## src/rtl/time_entry_pkg.sv

```systemverilog
// Shared constants and conditioner state encoding for the microwave time-entry block.
package time_entry_pkg;

  localparam int         CNT_W   = 32;
  localparam logic [6:0] MAX_MIN = 7'd99;
  localparam logic [6:0] MAX_SEC = 7'd59;

  typedef enum logic [1:0] {
    IDLE   = 2'd0,
    HOLD   = 2'd1,
    REPEAT = 2'd2
  } cond_state_t;

endpackage

```

## src/rtl/time_entry_if.sv

```systemverilog
// Button, lock and preset signals of the time-entry block, plus per-button conditioner state for observation.
interface time_entry_if;
  import time_entry_pkg::*;

  logic        btn_min;
  logic        btn_sec;
  logic        btn_clr;
  logic        busy;
  logic [6:0]  min;
  logic [6:0]  sec;
  logic        changed;
  cond_state_t min_state;
  cond_state_t sec_state;
  cond_state_t clr_state;

  modport master (
    output btn_min, btn_sec, btn_clr, busy,
    input  min, sec, changed, min_state, sec_state, clr_state
  );

  modport slave (
    input  btn_min, btn_sec, btn_clr, busy,
    output min, sec, changed, min_state, sec_state, clr_state
  );

endinterface

```

## src/rtl/time_entry_button_conditioner.sv

```systemverilog
// One push-button: 2-FF synchronizer, debounce to an accepted level, and press/hold/auto-repeat step generation.
module button_conditioner
  import time_entry_pkg::*;
#(
  parameter int DEBOUNCE_COUNT = 500000,
  parameter int HOLD_COUNT     = 25000000,
  parameter int REPEAT_COUNT   = 10000000,
  parameter bit REPEAT_EN      = 1'b1
) (
  input  logic        clock,
  input  logic        reset,
  input  logic        btn,
  output logic        step,
  output cond_state_t state
);

  localparam logic [CNT_W-1:0] CNT_ONE   = CNT_W'(1);
  localparam logic [CNT_W-1:0] DB_LAST   = CNT_W'(DEBOUNCE_COUNT - 1);
  localparam logic [CNT_W-1:0] HOLD_LAST = CNT_W'(HOLD_COUNT - 1);
  localparam logic [CNT_W-1:0] REP_LAST  = CNT_W'(REPEAT_COUNT - 1);

  logic             sync1, sync2;
  logic [1:0]       fill;
  logic             armed;
  logic             level;
  logic             acc_rise, acc_fall;
  logic [CNT_W-1:0] db_cnt;
  cond_state_t      state_n;
  logic [CNT_W-1:0] timer, timer_n;

  // armed stays low until a genuinely sampled release is seen, so a button
  // held through reset never produces a step.
  always_ff @(posedge clock or negedge reset) begin
    if (!reset) begin
      sync1    <= 1'b0;
      sync2    <= 1'b0;
      fill     <= 2'b00;
      armed    <= 1'b0;
      level    <= 1'b0;
      acc_rise <= 1'b0;
      acc_fall <= 1'b0;
      db_cnt   <= '0;
    end else begin
      sync1    <= btn;
      sync2    <= sync1;
      fill     <= {fill[0], 1'b1};
      acc_rise <= 1'b0;
      acc_fall <= 1'b0;
      if (fill[1] && !sync2) armed <= 1'b1;
      if (sync2 != level) begin
        if (db_cnt == DB_LAST) begin
          level    <= sync2;
          db_cnt   <= '0;
          acc_rise <= sync2;
          acc_fall <= ~sync2;
        end else begin
          db_cnt <= db_cnt + CNT_ONE;
        end
      end else begin
        db_cnt <= '0;
      end
    end
  end

  always_ff @(posedge clock or negedge reset) begin
    if (!reset) begin
      state <= IDLE;
      timer <= '0;
    end else begin
      state <= state_n;
      timer <= timer_n;
    end
  end

  // A release always wins over a repeat step due in the same cycle.
  always_comb begin
    state_n = state;
    timer_n = timer + CNT_ONE;
    step    = 1'b0;
    unique case (state)
      IDLE: begin
        timer_n = '0;
        if (acc_rise && armed) begin
          step    = 1'b1;
          state_n = HOLD;
        end
      end
      HOLD: begin
        if (acc_fall) begin
          state_n = IDLE;
          timer_n = '0;
        end else if (timer == HOLD_LAST) begin
          step    = REPEAT_EN;
          state_n = REPEAT;
          timer_n = '0;
        end
      end
      REPEAT: begin
        if (acc_fall) begin
          state_n = IDLE;
          timer_n = '0;
        end else if (timer == REP_LAST) begin
          step    = REPEAT_EN;
          timer_n = '0;
        end
      end
      default: begin
        state_n = IDLE;
        timer_n = '0;
      end
    endcase
  end

endmodule

```

## src/rtl/time_entry.sv

```systemverilog
// Microwave time entry: three conditioned buttons drive wrap-around min/sec preset registers, locked while busy.
module time_entry
  import time_entry_pkg::*;
#(
  parameter int DEBOUNCE_COUNT = 500000,
  parameter int HOLD_COUNT     = 25000000,
  parameter int REPEAT_COUNT   = 10000000
) (
  input  logic         clock,
  input  logic         reset,
  time_entry_if.slave  bus
);

  logic       min_step, sec_step, clr_step;
  logic [6:0] min_q, sec_q;
  logic       changed_q;
  logic       sec_wrap;
  logic [6:0] sec_next;
  logic [7:0] min_sum;
  logic [6:0] min_next;
  logic       apply;

  button_conditioner #(
    .DEBOUNCE_COUNT(DEBOUNCE_COUNT), .HOLD_COUNT(HOLD_COUNT),
    .REPEAT_COUNT(REPEAT_COUNT), .REPEAT_EN(1'b1)
  ) u_min (
    .clock(clock), .reset(reset), .btn(bus.btn_min),
    .step(min_step), .state(bus.min_state)
  );

  button_conditioner #(
    .DEBOUNCE_COUNT(DEBOUNCE_COUNT), .HOLD_COUNT(HOLD_COUNT),
    .REPEAT_COUNT(REPEAT_COUNT), .REPEAT_EN(1'b1)
  ) u_sec (
    .clock(clock), .reset(reset), .btn(bus.btn_sec),
    .step(sec_step), .state(bus.sec_state)
  );

  button_conditioner #(
    .DEBOUNCE_COUNT(DEBOUNCE_COUNT), .HOLD_COUNT(HOLD_COUNT),
    .REPEAT_COUNT(REPEAT_COUNT), .REPEAT_EN(1'b0)
  ) u_clr (
    .clock(clock), .reset(reset), .btn(bus.btn_clr),
    .step(clr_step), .state(bus.clr_state)
  );

  // Minutes can advance by two when a min step meets a seconds carry.
  always_comb begin
    sec_wrap = sec_step && (sec_q == MAX_SEC);
    sec_next = sec_q;
    if (sec_step) sec_next = sec_wrap ? 7'd0 : sec_q + 7'd1;
    min_sum  = {1'b0, min_q} + {7'd0, min_step} + {7'd0, sec_wrap};
    min_next = (min_sum > {1'b0, MAX_MIN}) ? 7'(min_sum - 8'd100) : min_sum[6:0];
    apply    = !bus.busy && (min_step || sec_step || clr_step);
  end

  always_ff @(posedge clock or negedge reset) begin
    if (!reset) begin
      min_q     <= 7'd0;
      sec_q     <= 7'd0;
      changed_q <= 1'b0;
    end else begin
      changed_q <= apply;
      if (apply) begin
        if (clr_step) begin
          min_q <= 7'd0;
          sec_q <= 7'd0;
        end else begin
          min_q <= min_next;
          sec_q <= sec_next;
        end
      end
    end
  end

  assign bus.min     = min_q;
  assign bus.sec     = sec_q;
  assign bus.changed = changed_q;

endmodule

```

## src/flat_wrapper.sv

```systemverilog
// flat-port wrapper written by rule: the top's interface ports become plain ports
module time_entry_flat import time_entry_pkg::*;
#(
  parameter int DEBOUNCE_COUNT = 500000,
  parameter int HOLD_COUNT     = 25000000,
  parameter int REPEAT_COUNT   = 10000000
)
  (clock, reset, bus_btn_min, bus_btn_sec, bus_btn_clr, bus_busy, bus_min, bus_sec, bus_changed, bus_min_state, bus_sec_state, bus_clr_state);
  time_entry_if bus_i ();
  input  logic clock;
  input  logic reset;
  input wire logic [$bits(bus_i.btn_min)-1:0] bus_btn_min;
  input wire logic [$bits(bus_i.btn_sec)-1:0] bus_btn_sec;
  input wire logic [$bits(bus_i.btn_clr)-1:0] bus_btn_clr;
  input wire logic [$bits(bus_i.busy)-1:0] bus_busy;
  output wire logic [$bits(bus_i.min)-1:0] bus_min;
  output wire logic [$bits(bus_i.sec)-1:0] bus_sec;
  output wire logic [$bits(bus_i.changed)-1:0] bus_changed;
  output wire logic [$bits(bus_i.min_state)-1:0] bus_min_state;
  output wire logic [$bits(bus_i.sec_state)-1:0] bus_sec_state;
  output wire logic [$bits(bus_i.clr_state)-1:0] bus_clr_state;
  assign bus_i.btn_min = bus_btn_min;
  assign bus_i.btn_sec = bus_btn_sec;
  assign bus_i.btn_clr = bus_btn_clr;
  assign bus_i.busy = bus_busy;
  assign bus_min = bus_i.min;
  assign bus_sec = bus_i.sec;
  assign bus_changed = bus_i.changed;
  assign bus_min_state = bus_i.min_state;
  assign bus_sec_state = bus_i.sec_state;
  assign bus_clr_state = bus_i.clr_state;
  time_entry #(.DEBOUNCE_COUNT(DEBOUNCE_COUNT), .HOLD_COUNT(HOLD_COUNT), .REPEAT_COUNT(REPEAT_COUNT)) u_core (.clock(clock), .reset(reset), .bus(bus_i));
endmodule
```

## config.mk

```make
export PLATFORM = asap7
export DESIGN_NAME = time_entry_flat
export DESIGN_NICKNAME = d
export VERILOG_FILES = /design/src/rtl/time_entry_pkg.sv /design/src/rtl/time_entry_if.sv /design/src/rtl/time_entry_button_conditioner.sv /design/src/rtl/time_entry.sv /design/src/flat_wrapper.sv
export SDC_FILE = /design/constraint.sdc
export NUM_CORES = 1
export LEC_CHECK = 0
export ABC_CLOCK_PERIOD_IN_PS = 410
export BUFFER_PORTS_ARGS = -buffer_cell BUFx2_ASAP7_75t_R
export CORE_ASPECT_RATIO = 2
export CORE_MARGIN = 1.2
export CORE_UTILIZATION = 60
export CORNER = BC
export CTS_BUF_LIST = BUFx16f_ASAP7_75t_R
export CTS_CLUSTER_DIAMETER = 20
export DETAILED_ROUTE_END_ITERATION = 12
export GPL_TIMING_DRIVEN = 0
export HOLD_SLACK_MARGIN = 12.0
export PLACE_DENSITY_LB_ADDON = 0.05
export SYNTH_ARGS = -nofsm -noshare
export SYNTH_HDL_FRONTEND = slang
export SYNTH_SLANG_ARGS = --single-unit
export TNS_END_PERCENT = 10
```

## constraint.sdc

```tcl
# times in ps, capacitances in fF
create_clock -name clock -period 410 [get_ports clock]
set_input_delay 41 -clock clock [delete_from_list [all_inputs] [get_ports clock]]
set_output_delay 41 -clock clock [all_outputs]
set_load 5 [all_outputs]
```

==> impl_metrics.tcl, run 1 <==
set metrics [dict create \
    die_area_um2 370.7 \
    insertedDiodeCount 0 \
    max_freq_mhz 2595 \
    vias 10925 \
    clk_transition_reported_paths_ps 16 \
    drv_slew 0 \
    cts_resized 0 \
    setup_viol 0 \
    synth-seq-area-share_pct 52.62 \
    cts_buffers 12 \
    rows 87 \
    cp-start-kind "flip-flop" \
    fin_nets 1378 \
    place.detailed.hpwl_um 2132 \
    drc 0 \
    clkSinkCount 233 \
    cts_tree "built" \
    whs_ps 12.03 \
    hold_violations 0 \
    period_share_pct 94.00 \
    setup_tns_ps 0 \
    path_class "reg -> reg" \
    start_util_pct 60.70 \
    synth_top_cell_area_share_pct 52.62 \
    synthMostInstantiatedCell "DFFASRHQNx1" \
    first_iter_violations 207 \
    synth_ff_type "DFFASRHQNx1" \
    grt-ovfl-total 0 \
    slew_headroom_pct 48.55 \
    syn_to_final_growth_pct 13.77 \
    grt_pass1_vias 10395 \
    synth_top_area_cell "DFFASRHQNx1" \
    p_per_area_nw_per_um2 6022 \
    arrival_ps 424 \
    die_h_um 26.05 \
    worst_slew_pin_slew_ps 164.6 \
    layout_min_cycle_time_ps 385.4 \
    core-area_um2 276.5 \
    ys_ff_latch 233 \
    clk_path_buf_depth 3 \
    path_max_fanout 6 \
    ys_async_sr_fraction_pct 100.0 \
    end_kind "flip-flop" \
    h-tree-depth 1 \
    grt_max_degree 85 \
    maxCapViolCount 0 \
    grt_usage_pct 9.501 \
    rsz0062_at_grt "no" \
    wl_per_cell_um 1.858 \
    ir_drop_mv 3.893 \
    setup_slack_ps 24.62 \
    synth_cell_type_count 36 \
    drt_pass1_iterations 4 \
    netlist_area_um2 167.9 \
    placed_area_um2 185.7 \
    syn_avg_cell_area_um2 0.1546 \
    dp_slack_ps 32.09 \
    io_buffers 26 \
    pin_count 27 \
    synthTopCellsByArea "DFFASRHQNx1 (53%), AND3x1 (9.4%), NAND2x1 (7.1%), OR3x1 (3.9%), XOR2x2 (3.3%)" \
    syn-instance-count 1086 \
    final_layout_size_suffix_gt1_share_pct 18.46 \
    cts-root-buf "BUFx16f" \
    finClkSkew_ps 7.132 \
    drt_wl_total_um 2880 \
    vias_per_cell 7.048 \
    ctsHoldBuffers 10 \
    grt_pass1_wl_um 4776 \
    die-width_um 14.23 \
    hp-class "in -> async" \
    worstPathRequired_ps 449 \
    gp_congestion 0.5783 \
    postLayoutCellArea_um2 191.0 \
    synthTopCellsByCount "DFFASRHQNx1 (233), AND3x1 (180), NAND2x1 (137)" \
    yosysWarnings 1 \
    leakagePower_nw 86.77 \
    postCtsSetupBuffers 0 \
    status "finished clean" \
    insertion_delay_ps 57 \
    ant_nets 0 \
]
==> cell type report <==
cell class	instances	area, um2
sequential	233	88.33
tap	174	5.074
inverter	68	2.974
clock buffer	13	4.170
multi-input combinational	759	74.62
clock inverter	6	0.3645
buffer	25	1.895
tie	234	10.24
fill	1534	85.56
timing repair buffer	38	3.310
==> placed cells by master, fill, tap and decap left out, types with 2 or more instances in the layout <==
cell type and n:
NOR3x1 3, OR2x2 63, BUFx2 59, OA211x2 7, OR4x2 4, OA33x2 2
OR3x2 2, NAND2x1 137, AND2x2 35, AO21x1 11, XOR2x2 35, INVx1 71
AND3x1 180, AND5x1 11, INVx3 2, DFFASRHQNx1 233, AO32x1 2, TIEHIx1 234
OA21x2 11, XNOR2x2 7, AND4x1 29, AOI21x1 4, OR3x1 75, OAI21x1 42
OR5x2 2, NOR2x1 15, OR3x4 4, OR5x1 24, BUFx16f 15, OR4x1 47
==> sequential cells by signal, indices dropped and copies added (netlist names), 7 cells and up <==
name and cells:
u_core.bus.min 7, u_core.u_min.timer 32, u_core.u_min.db_cnt 32, u_core.u_sec.timer 32, u_core.u_clr.timer 32, u_core.u_clr.db_cnt 32, u_core.bus.sec 7, u_core.u_sec.db_cnt 32
==> stage by stage <==
stage	power, W	cells	utilization (%)
CTS	0.001157	1550	69.06
global placement	0.0005750	1519	66.91
floorplan	0.0005519	1319	-
detailed placement	0.0005775	1521	67.16
finish	0.001150	1550	69.06
global route	0.001181	1550	69.06
==> critical path, cell delays in order (launching register included) <==
cell and delay, ps:
DFFASRHQNx1 52, OR5x1 51, OR3x1 40, OR4x1 38
NAND2x1 16, FAx1 23, OR2x2 31, AND4x1 20
OR3x1 26, OA21x2 19, XNOR2x2 18, OR3x1 23
OAI21x1 7
==> routing by layer <==
metal	wire, um	vias up	track usage [%]	part of all wire, %
M1	-	4140	-	-
M2	910	6261	18.60	32
M3	1761	493	23.95	61
M4	166	31	1.132	5.8
M5	42	0	1.642	1.5
M6	0	0	0	0
M7	0	-	0	0
==> power by group <==
part	leakage [nW]	internal (W)	switching (W)
logic	58.7	0.0000173	0.0000525
registers	23.6	0.000490	0.00000693
clock network	4.45	0.000296	0.000287
==> worst paths after layout <==
path,startpoint,endpoint,slack [ps],cells after the start
hold reg to reg,u_core.u_min.fill[0],u_core.u_clr.fill[1],31,1
min in group clock,bus_btn_min,u_core.u_min.sync1,21,4
setup / recovery,u_core.u_min.timer[1],u_core.bus.min[3],25,12
setup reg to reg,u_core.u_min.timer[1],u_core.bus.min[3],25,12
max in group asynchronous,reset,u_core.u_min.db_cnt[18],286,3
hold / removal,reset,u_core.u_sec.timer[4],12,2
==> cells by family after synthesis <==
logic type | Yosys count | synth area share, %
AOI/OAI and AO/OA | 82 | 5.568
xor gates and xnor gates | 42 | 4.013
adders and majority gates | 1 | 0.1216
buffers and inverters | 93 | 2.901
DFF | 233 | 52.62
other | 1 | 0.02606
and+or+nand+nor | 634 | 34.75
(Power assumes the default switching activity.)
==> inputs of run 2 (changes only) <==
- ABC_AREA: not set -> 1
- SETUP_SLACK_MARGIN: not set -> 30.0
==> run 2 against run 1 <==
  * Synthesized area is 15% higher
  * Die area is 13% higher
  * Critical path depth up 8
  * Count of clock-buffer cells in the layout did not move
  * Setup slack improved by 10 ps
  * First-iteration DRC count up 22%
  * Wire length grew 16%
  * Final cell count increased by 24%
  * Clock power increased by 2%
  * Design area increased by 15%
  * Maximum frequency rose by 2.7%
  * Critical path type unchanged
  * Largest power group unchanged
==> impl_metrics.tcl, run 2 <==
set metrics [dict create \
    status "finished clean" \
    first_iter_violations 252 \
    critPathTopFamily "simple AND/OR/NAND/NOR gates" \
    die-width_um 15.08 \
    drc 0 \
    slew_headroom_pct 58.04 \
    rr_endpoint "u_core.bus.min[4]" \
    wl_per_cell_um 1.743 \
    vias 12678 \
    fin_nets 1734 \
    path_max_fanout 5 \
    ant_nets 0 \
    grt-ovfl-total 0 \
    worstPathRequired_ps 448 \
    syn-instance-count 1411 \
    gp_congestion 0.5665 \
    synthMostInstantiatedCell "INVx1" \
    synth_top_cell_area_share_pct 45.80 \
    rsz0062_at_grt "yes" \
    final.fill_count 1748 \
    synth-seq-area-share_pct 45.80 \
    setup_slack_ps 34.93 \
    setup_tns_ps 0 \
    cts_buffers 13 \
    grt_pass1_wl_um 5605 \
    setup_viol 0 \
    die_area_um2 418.4 \
    postLayoutCellArea_um2 219.6 \
    syn_avg_cell_area_um2 0.1367 \
    netlist_area_um2 192.9 \
    layout_min_cycle_time_ps 375.1 \
    cp_cell_sequence "NOR2x2 -> AND3x4 -> NAND2x2 -> INVx2 -> NAND2x2 -> NOR2x1 -> AOI21x1 -> NAND2x1 -> NAND2x2 -> INVx2 -> FAx1 -> NOR2x1 -> AND2x2 -> XOR2x2 -> AND2x2 -> AOI21x1 -> AOI21x1 -> BUFx3 -> OAI21x1 -> OAI21x1" \
    worst_slew_pin_slew_ps 134.3 \
    path_class "reg -> reg" \
    insertion_delay_ps 55 \
    cts_tree "built" \
    start_util_pct 61.04 \
    layout_commonest_cell "INVx1" \
    end_kind "flip-flop" \
    die_h_um 27.75 \
    pin_count 27 \
    synthTopCellsByArea "DFFASRHQNx1 (46%), NAND2x1 (8.4%), AND3x1 (6.9%), NOR2x1 (5.6%), INVx1 (5.5%)" \
    synth_top_area_cell "DFFASRHQNx1" \
    cp.depth 20 \
    cp-start-kind "flip-flop" \
    leakagePower_nw 104.8 \
    arrival_ps 413 \
    h-tree-depth 1 \
    grt_pass1_vias 12343 \
    hold_violations 0 \
    place.detailed.hpwl_um 2507 \
    cts-root-buf "BUFx16f" \
    finClkSkew_ps 6.382 \
    clkSinkCount 233 \
    clk_path_buf_depth 3 \
    reg2reg_depth 20 \
    period_share_pct 91.48 \
    ir_drop_mv 3.147 \
    final_layout_size_suffix_gt1_share_pct 16.35 \
    insertedDiodeCount 0 \
    cpMaxStageDelayCell "DFFASRHQNx1" \
    io_buffers 26 \
    hp-class "in -> async" \
    grt_usage_pct 9.845 \
    ys_ff_latch 233 \
    yosysWarnings 1 \
    maxCapViolCount 0 \
    drv_slew 0 \
    p_per_area_nw_per_um2 5304 \
    drt_pass1_iterations 4 \
    critical_path_buf_inv_count 3 \
    reg2reg_from "u_core.u_sec.timer[1]" \
    slowest_delay_ps 49 \
    max_freq_mhz 2666 \
    grt_max_degree 86 \
    crit_path_start "u_core.u_sec.timer[1]" \
    synth_cell_type_count 39 \
    clk_transition_reported_paths_ps 15 \
    drt_wl_total_um 3342 \
    synthTopCellsByCount "INVx1 (244), DFFASRHQNx1 (233), NAND2x1 (186)" \
    power.total_w 0.001165 \
    core-area_um2 315.9 \
    ys_async_sr_fraction_pct 100.0 \
    synth_ff_type "DFFASRHQNx1" \
    dp_slack_ps -2.388 \
    r2r_setup_slack_ps 35 \
    layout_common_cells "INVx1 (242), TIEHIx1 (234), DFFASRHQNx1 (233)" \
    placed_area_um2 211.4 \
    syn_to_final_growth_pct 13.85 \
    crit_end "u_core.bus.min[4]" \
    rows 93 \
    vias_per_cell 6.613 \
]
## run 2: cell type report
cell class | instances | area (um2) | area share, %
clock inverter | 6 | 0.6269 | 0.2855
buffer | 21 | 1.910 | 0.8699
tie | 234 | 10.24 | 4.662
clock buffer | 13 | 4.170 | 1.899
inverter | 251 | 11.18 | 5.093
timing repair buffer | 68 | 6.138 | 2.796
sequential | 233 | 88.33 | 40.23
tap | 186 | 5.424 | 2.470
multi-input combinational | 905 | 91.55 | 41.70
## run 2: cell families (layout without fill, tap and decap cells)
kind of cell | Yosys count | after routing | share of synthesized area, %
adder cells (fa/ha/maj) | 1 | 1 | 0.1058
buffers and inverters | 272 | 359 | 6.766
other | 1 | 234 | 0.02268
AND/OR/NAND/NOR | 695 | 695 | 35.17
AO/OA/AOI/OAI | 186 | 186 | 10.21
XOR/XNOR | 23 | 23 | 1.920
flip-flops | 233 | 233 | 45.80
## run 2: what timing repair did
item / in CTS / in global routing
cloned: 0 / 0
hold buffers: 12 / 0
setup buffers: 18 / 9
setup endpoints to repair: 5 / 4
pin swaps: 15 / 17
hold endpoints to repair: 31 / 0
gates resized for setup: 3 / 1
## run 2: through the flow
| step | utilization, % | hold WS (ps) | instances |
|---|---|---|---|
| final | 69.50 | 12.60 | 1917 |
| after global routing | 69.50 | 15.69 | 1917 |
| after CTS | 69.23 | 14.06 | 1908 |
| after detailed placement | 66.92 | 31.37 | 1859 |
| after global placement | 66.60 | 31.13 | 1856 |
| after floorplan | - | 24.10 | 1644 |
## run 2: where the power goes
part | internal (W) | switching [W]
Combinational | 0.0000206 | 0.0000585
Clock | 0.000298 | 0.000295
Sequential | 0.000488 | 0.00000503
Total | 0.000806 | 0.000359
## run 2: how the worst min path moves through the flow
stage                                   to  cells past startpoint
floorplan               u_core.bus.changed                      0
global placement      u_core.u_clr.fill[1]                      1
detailed placement      u_core.u_sec.sync2                      1
CTS                  u_core.u_min.timer[0]                      3
global route            u_core.u_clr.sync1                      4
finish              u_core.u_min.timer[10]                      3
## run 2: per-layer routing
| metal | vias to the layer above | share of wire [%] | track usage [%] | routed length [um] |
|---|---|---|---|---|
| M1 | 4957 | - | - | - |
| M2 | 7196 | 32 | 18.98 | 1076 |
| M3 | 482 | 61 | 25.10 | 2037 |
| M4 | 43 | 5.2 | 0.9685 | 173 |
| M5 | 0 | 1.6 | 1.880 | 54 |
| M6 | 0 | 0 | 0 | 0 |
| M7 | - | 0 | 0 | 0 |
## run 2: tightest hold or removal path: stages
cell     delay [ps]
BUFx2            10
BUFx5            17
BUFx16f          19
==> inputs of run 3 (changes only) <==
- MAX_ROUTING_LAYER: not set -> M5
==> run 3 against run 2 <==
  * Setup slack got worse by 0.57 ps
  * Clock skew up 0.10 ps
  * Via count hardly changed
  * Largest cell class unchanged
  * Design area unchanged
  * Sequential power is essentially flat
  * Die area is the same
==> impl_metrics.tcl, run 3 (same netlist as run 2, synthesis figures left out) <==
set metrics [dict create \
    status "finished clean" \
    multi_input_area_um2 91.55 \
    dp_slack_ps -2.541 \
    start_util_pct 61.04 \
    ant_nets 0 \
    pin_count 27 \
    arrival_ps 413 \
    grt_usage_pct 12.87 \
    whs_ps 12.35 \
    io_buffers 26 \
    clkSinkCount 233 \
    leakagePower_nw 104.8 \
    layout_commonest_cell "INVx1" \
    cp_cell_sequence "NOR2x2 -> AND3x4 -> NAND2x2 -> INVx2 -> NAND2x2 -> NOR2x1 -> AOI21x1 -> NAND2x1 -> NAND2x2 -> INVx2 -> FAx1 -> NOR2x1 -> AND2x2 -> XOR2x2 -> AND2x2 -> AOI21x1 -> AOI21x1 -> BUFx3 -> OAI21x1 -> OAI21x1" \
    setup_slack_ps 34.36 \
    final_util_pct 69.50 \
    layout_common_cells "INVx1 (242), TIEHIx1 (234), DFFASRHQNx1 (233)" \
    layout_min_cycle_time_ps 375.6 \
    wl_m3_um 2023 \
    vias 12667 \
    worstPathRequired_ps 448 \
    cpMaxStageDelayCell "DFFASRHQNx1" \
    path_max_fanout 5 \
    slew_headroom_pct 44.33 \
    setup_tns_ps 0 \
    max_freq_mhz 2662 \
    die_h_um 27.75 \
    hold_violations 0 \
    placed_area_um2 211.4 \
    h-tree-depth 1 \
    rsz0062_at_grt "yes" \
    die_area_um2 418.4 \
    gp_congestion 0.6081 \
    rows 93 \
    cts_tree "built" \
    insertedDiodeCount 0 \
    die-width_um 15.08 \
    final_layout_size_suffix_gt1_share_pct 16.35 \
    hp-class "in -> async" \
    grt_pass1_wl_um 5609 \
    setup_viol 0 \
    core-area_um2 315.9 \
    ir_drop_mv 3.167 \
    cts_buffers 13 \
    syn_to_final_growth_pct 13.85 \
    critical_path_buf_inv_count 3 \
    clk_path_buf_depth 3 \
    vias_per_cell 6.608 \
    drv_slew 0 \
    first_iter_violations 275 \
    wl_per_cell_um 1.744 \
    place.detailed.hpwl_um 2507 \
    grt_pass1_vias 12321 \
    insertion_delay_ps 54 \
    cts-root-buf "BUFx16f" \
    end_kind "flip-flop" \
    cp-start-kind "flip-flop" \
    drc 0 \
    final.fill_count 1748 \
    finClkSkew_ps 6.484 \
    grt_max_degree 86 \
    path_class "reg -> reg" \
    critPathTopFamily "simple AND/OR/NAND/NOR gates" \
    clk_transition_reported_paths_ps 14 \
    postLayoutCellArea_um2 219.6 \
    grt-ovfl-total 0 \
    slowest_delay_ps 49 \
    p_per_area_nw_per_um2 5306 \
    drt_wl_total_um 3343 \
    fin_nets 1734 \
    seq_area_um2 88.33 \
    period_share_pct 91.62 \
    maxCapViolCount 0 \
    wl_m2_um 1091 \
    worst_slew_pin_slew_ps 178.1 \
    drt_pass1_iterations 6 \
    wl_m4_um 163 \
]
==> run 3: final timing paths <==
check | startpoint | depth (start not counted) | endpoint | slack [ps]
max in group asynchronous | reset | 4 | u_core.u_sec.db_cnt[6] | 310
hold / removal | reset | 3 | u_core.u_min.timer[10] | 12
setup / recovery | u_core.u_sec.timer[1] | 20 | u_core.bus.min[4] | 34
hold reg to reg | u_core.u_min.fill[0] | 1 | u_core.u_clr.fill[1] | 30
min in group clock | bus_btn_sec | 4 | u_core.u_sec.sync1 | 20
setup reg to reg | u_core.u_sec.timer[1] | 20 | u_core.bus.min[4] | 34
==> run 3: worst reg2reg max path, delay by kind of cell (launching register included) <==
kind	cells	stage delay, ps
compound gates	5	64
xor+xnor	1	26
fa+ha+maj	1	31
buf+inv	3	37
flops	1	49
simple gates	10	154
==> run 3: per-stage QoR <==
step           std cells  power (W)
2_1_floorplan       1644  0.0005544
3_3_place_gp        1856  0.0005778
3_5_place_dp        1859  0.0005814
4_1_cts             1908   0.001170
5_1_grt             1917   0.001197
6_report            1917   0.001165
==> run 3: final cells by class <==
class | count | share of cell area (%)
Sequential cell | 233 | 40.23
Tie cell | 234 | 4.662
Inverter | 251 | 5.093
Tap cell | 186 | 2.470
Multi-Input combinational cell | 905 | 41.70
Clock buffer | 13 | 1.899
Clock inverter | 6 | 0.2855
Timing Repair Buffer | 68 | 2.796
Buffer | 21 | 0.8699
==> run 3: routing by layer <==
layer,up-vias,part of all wire [%],GRT usage (%)
M1,4957,-,-
M2,7200,33,19.11
M5,0,1.9,2.025
M3,462,61,24.93
M4,48,4.9,0.9685
M7,-,0,-
M6,0,0,-
==> run 3: what timing repair did <==
action,in CTS,in global routing
gates cloned,0,0
pin swaps,15,16
hold buffers,12,0
gates resized for setup,3,1
hold endpoints to repair,31,0
endpoints found under the setup margin,5,4
setup buffers,18,9
==> run 3: report_power, final <==
group | leakage [nW] | total (W) | internal [W] | switching [W]
logic | 76.7 | 0.0000792 | 0.0000206 | 0.0000585
clock network | 4.51 | 0.000593 | 0.000298 | 0.000295
registers | 23.6 | 0.000493 | 0.000488 | 0.00000504
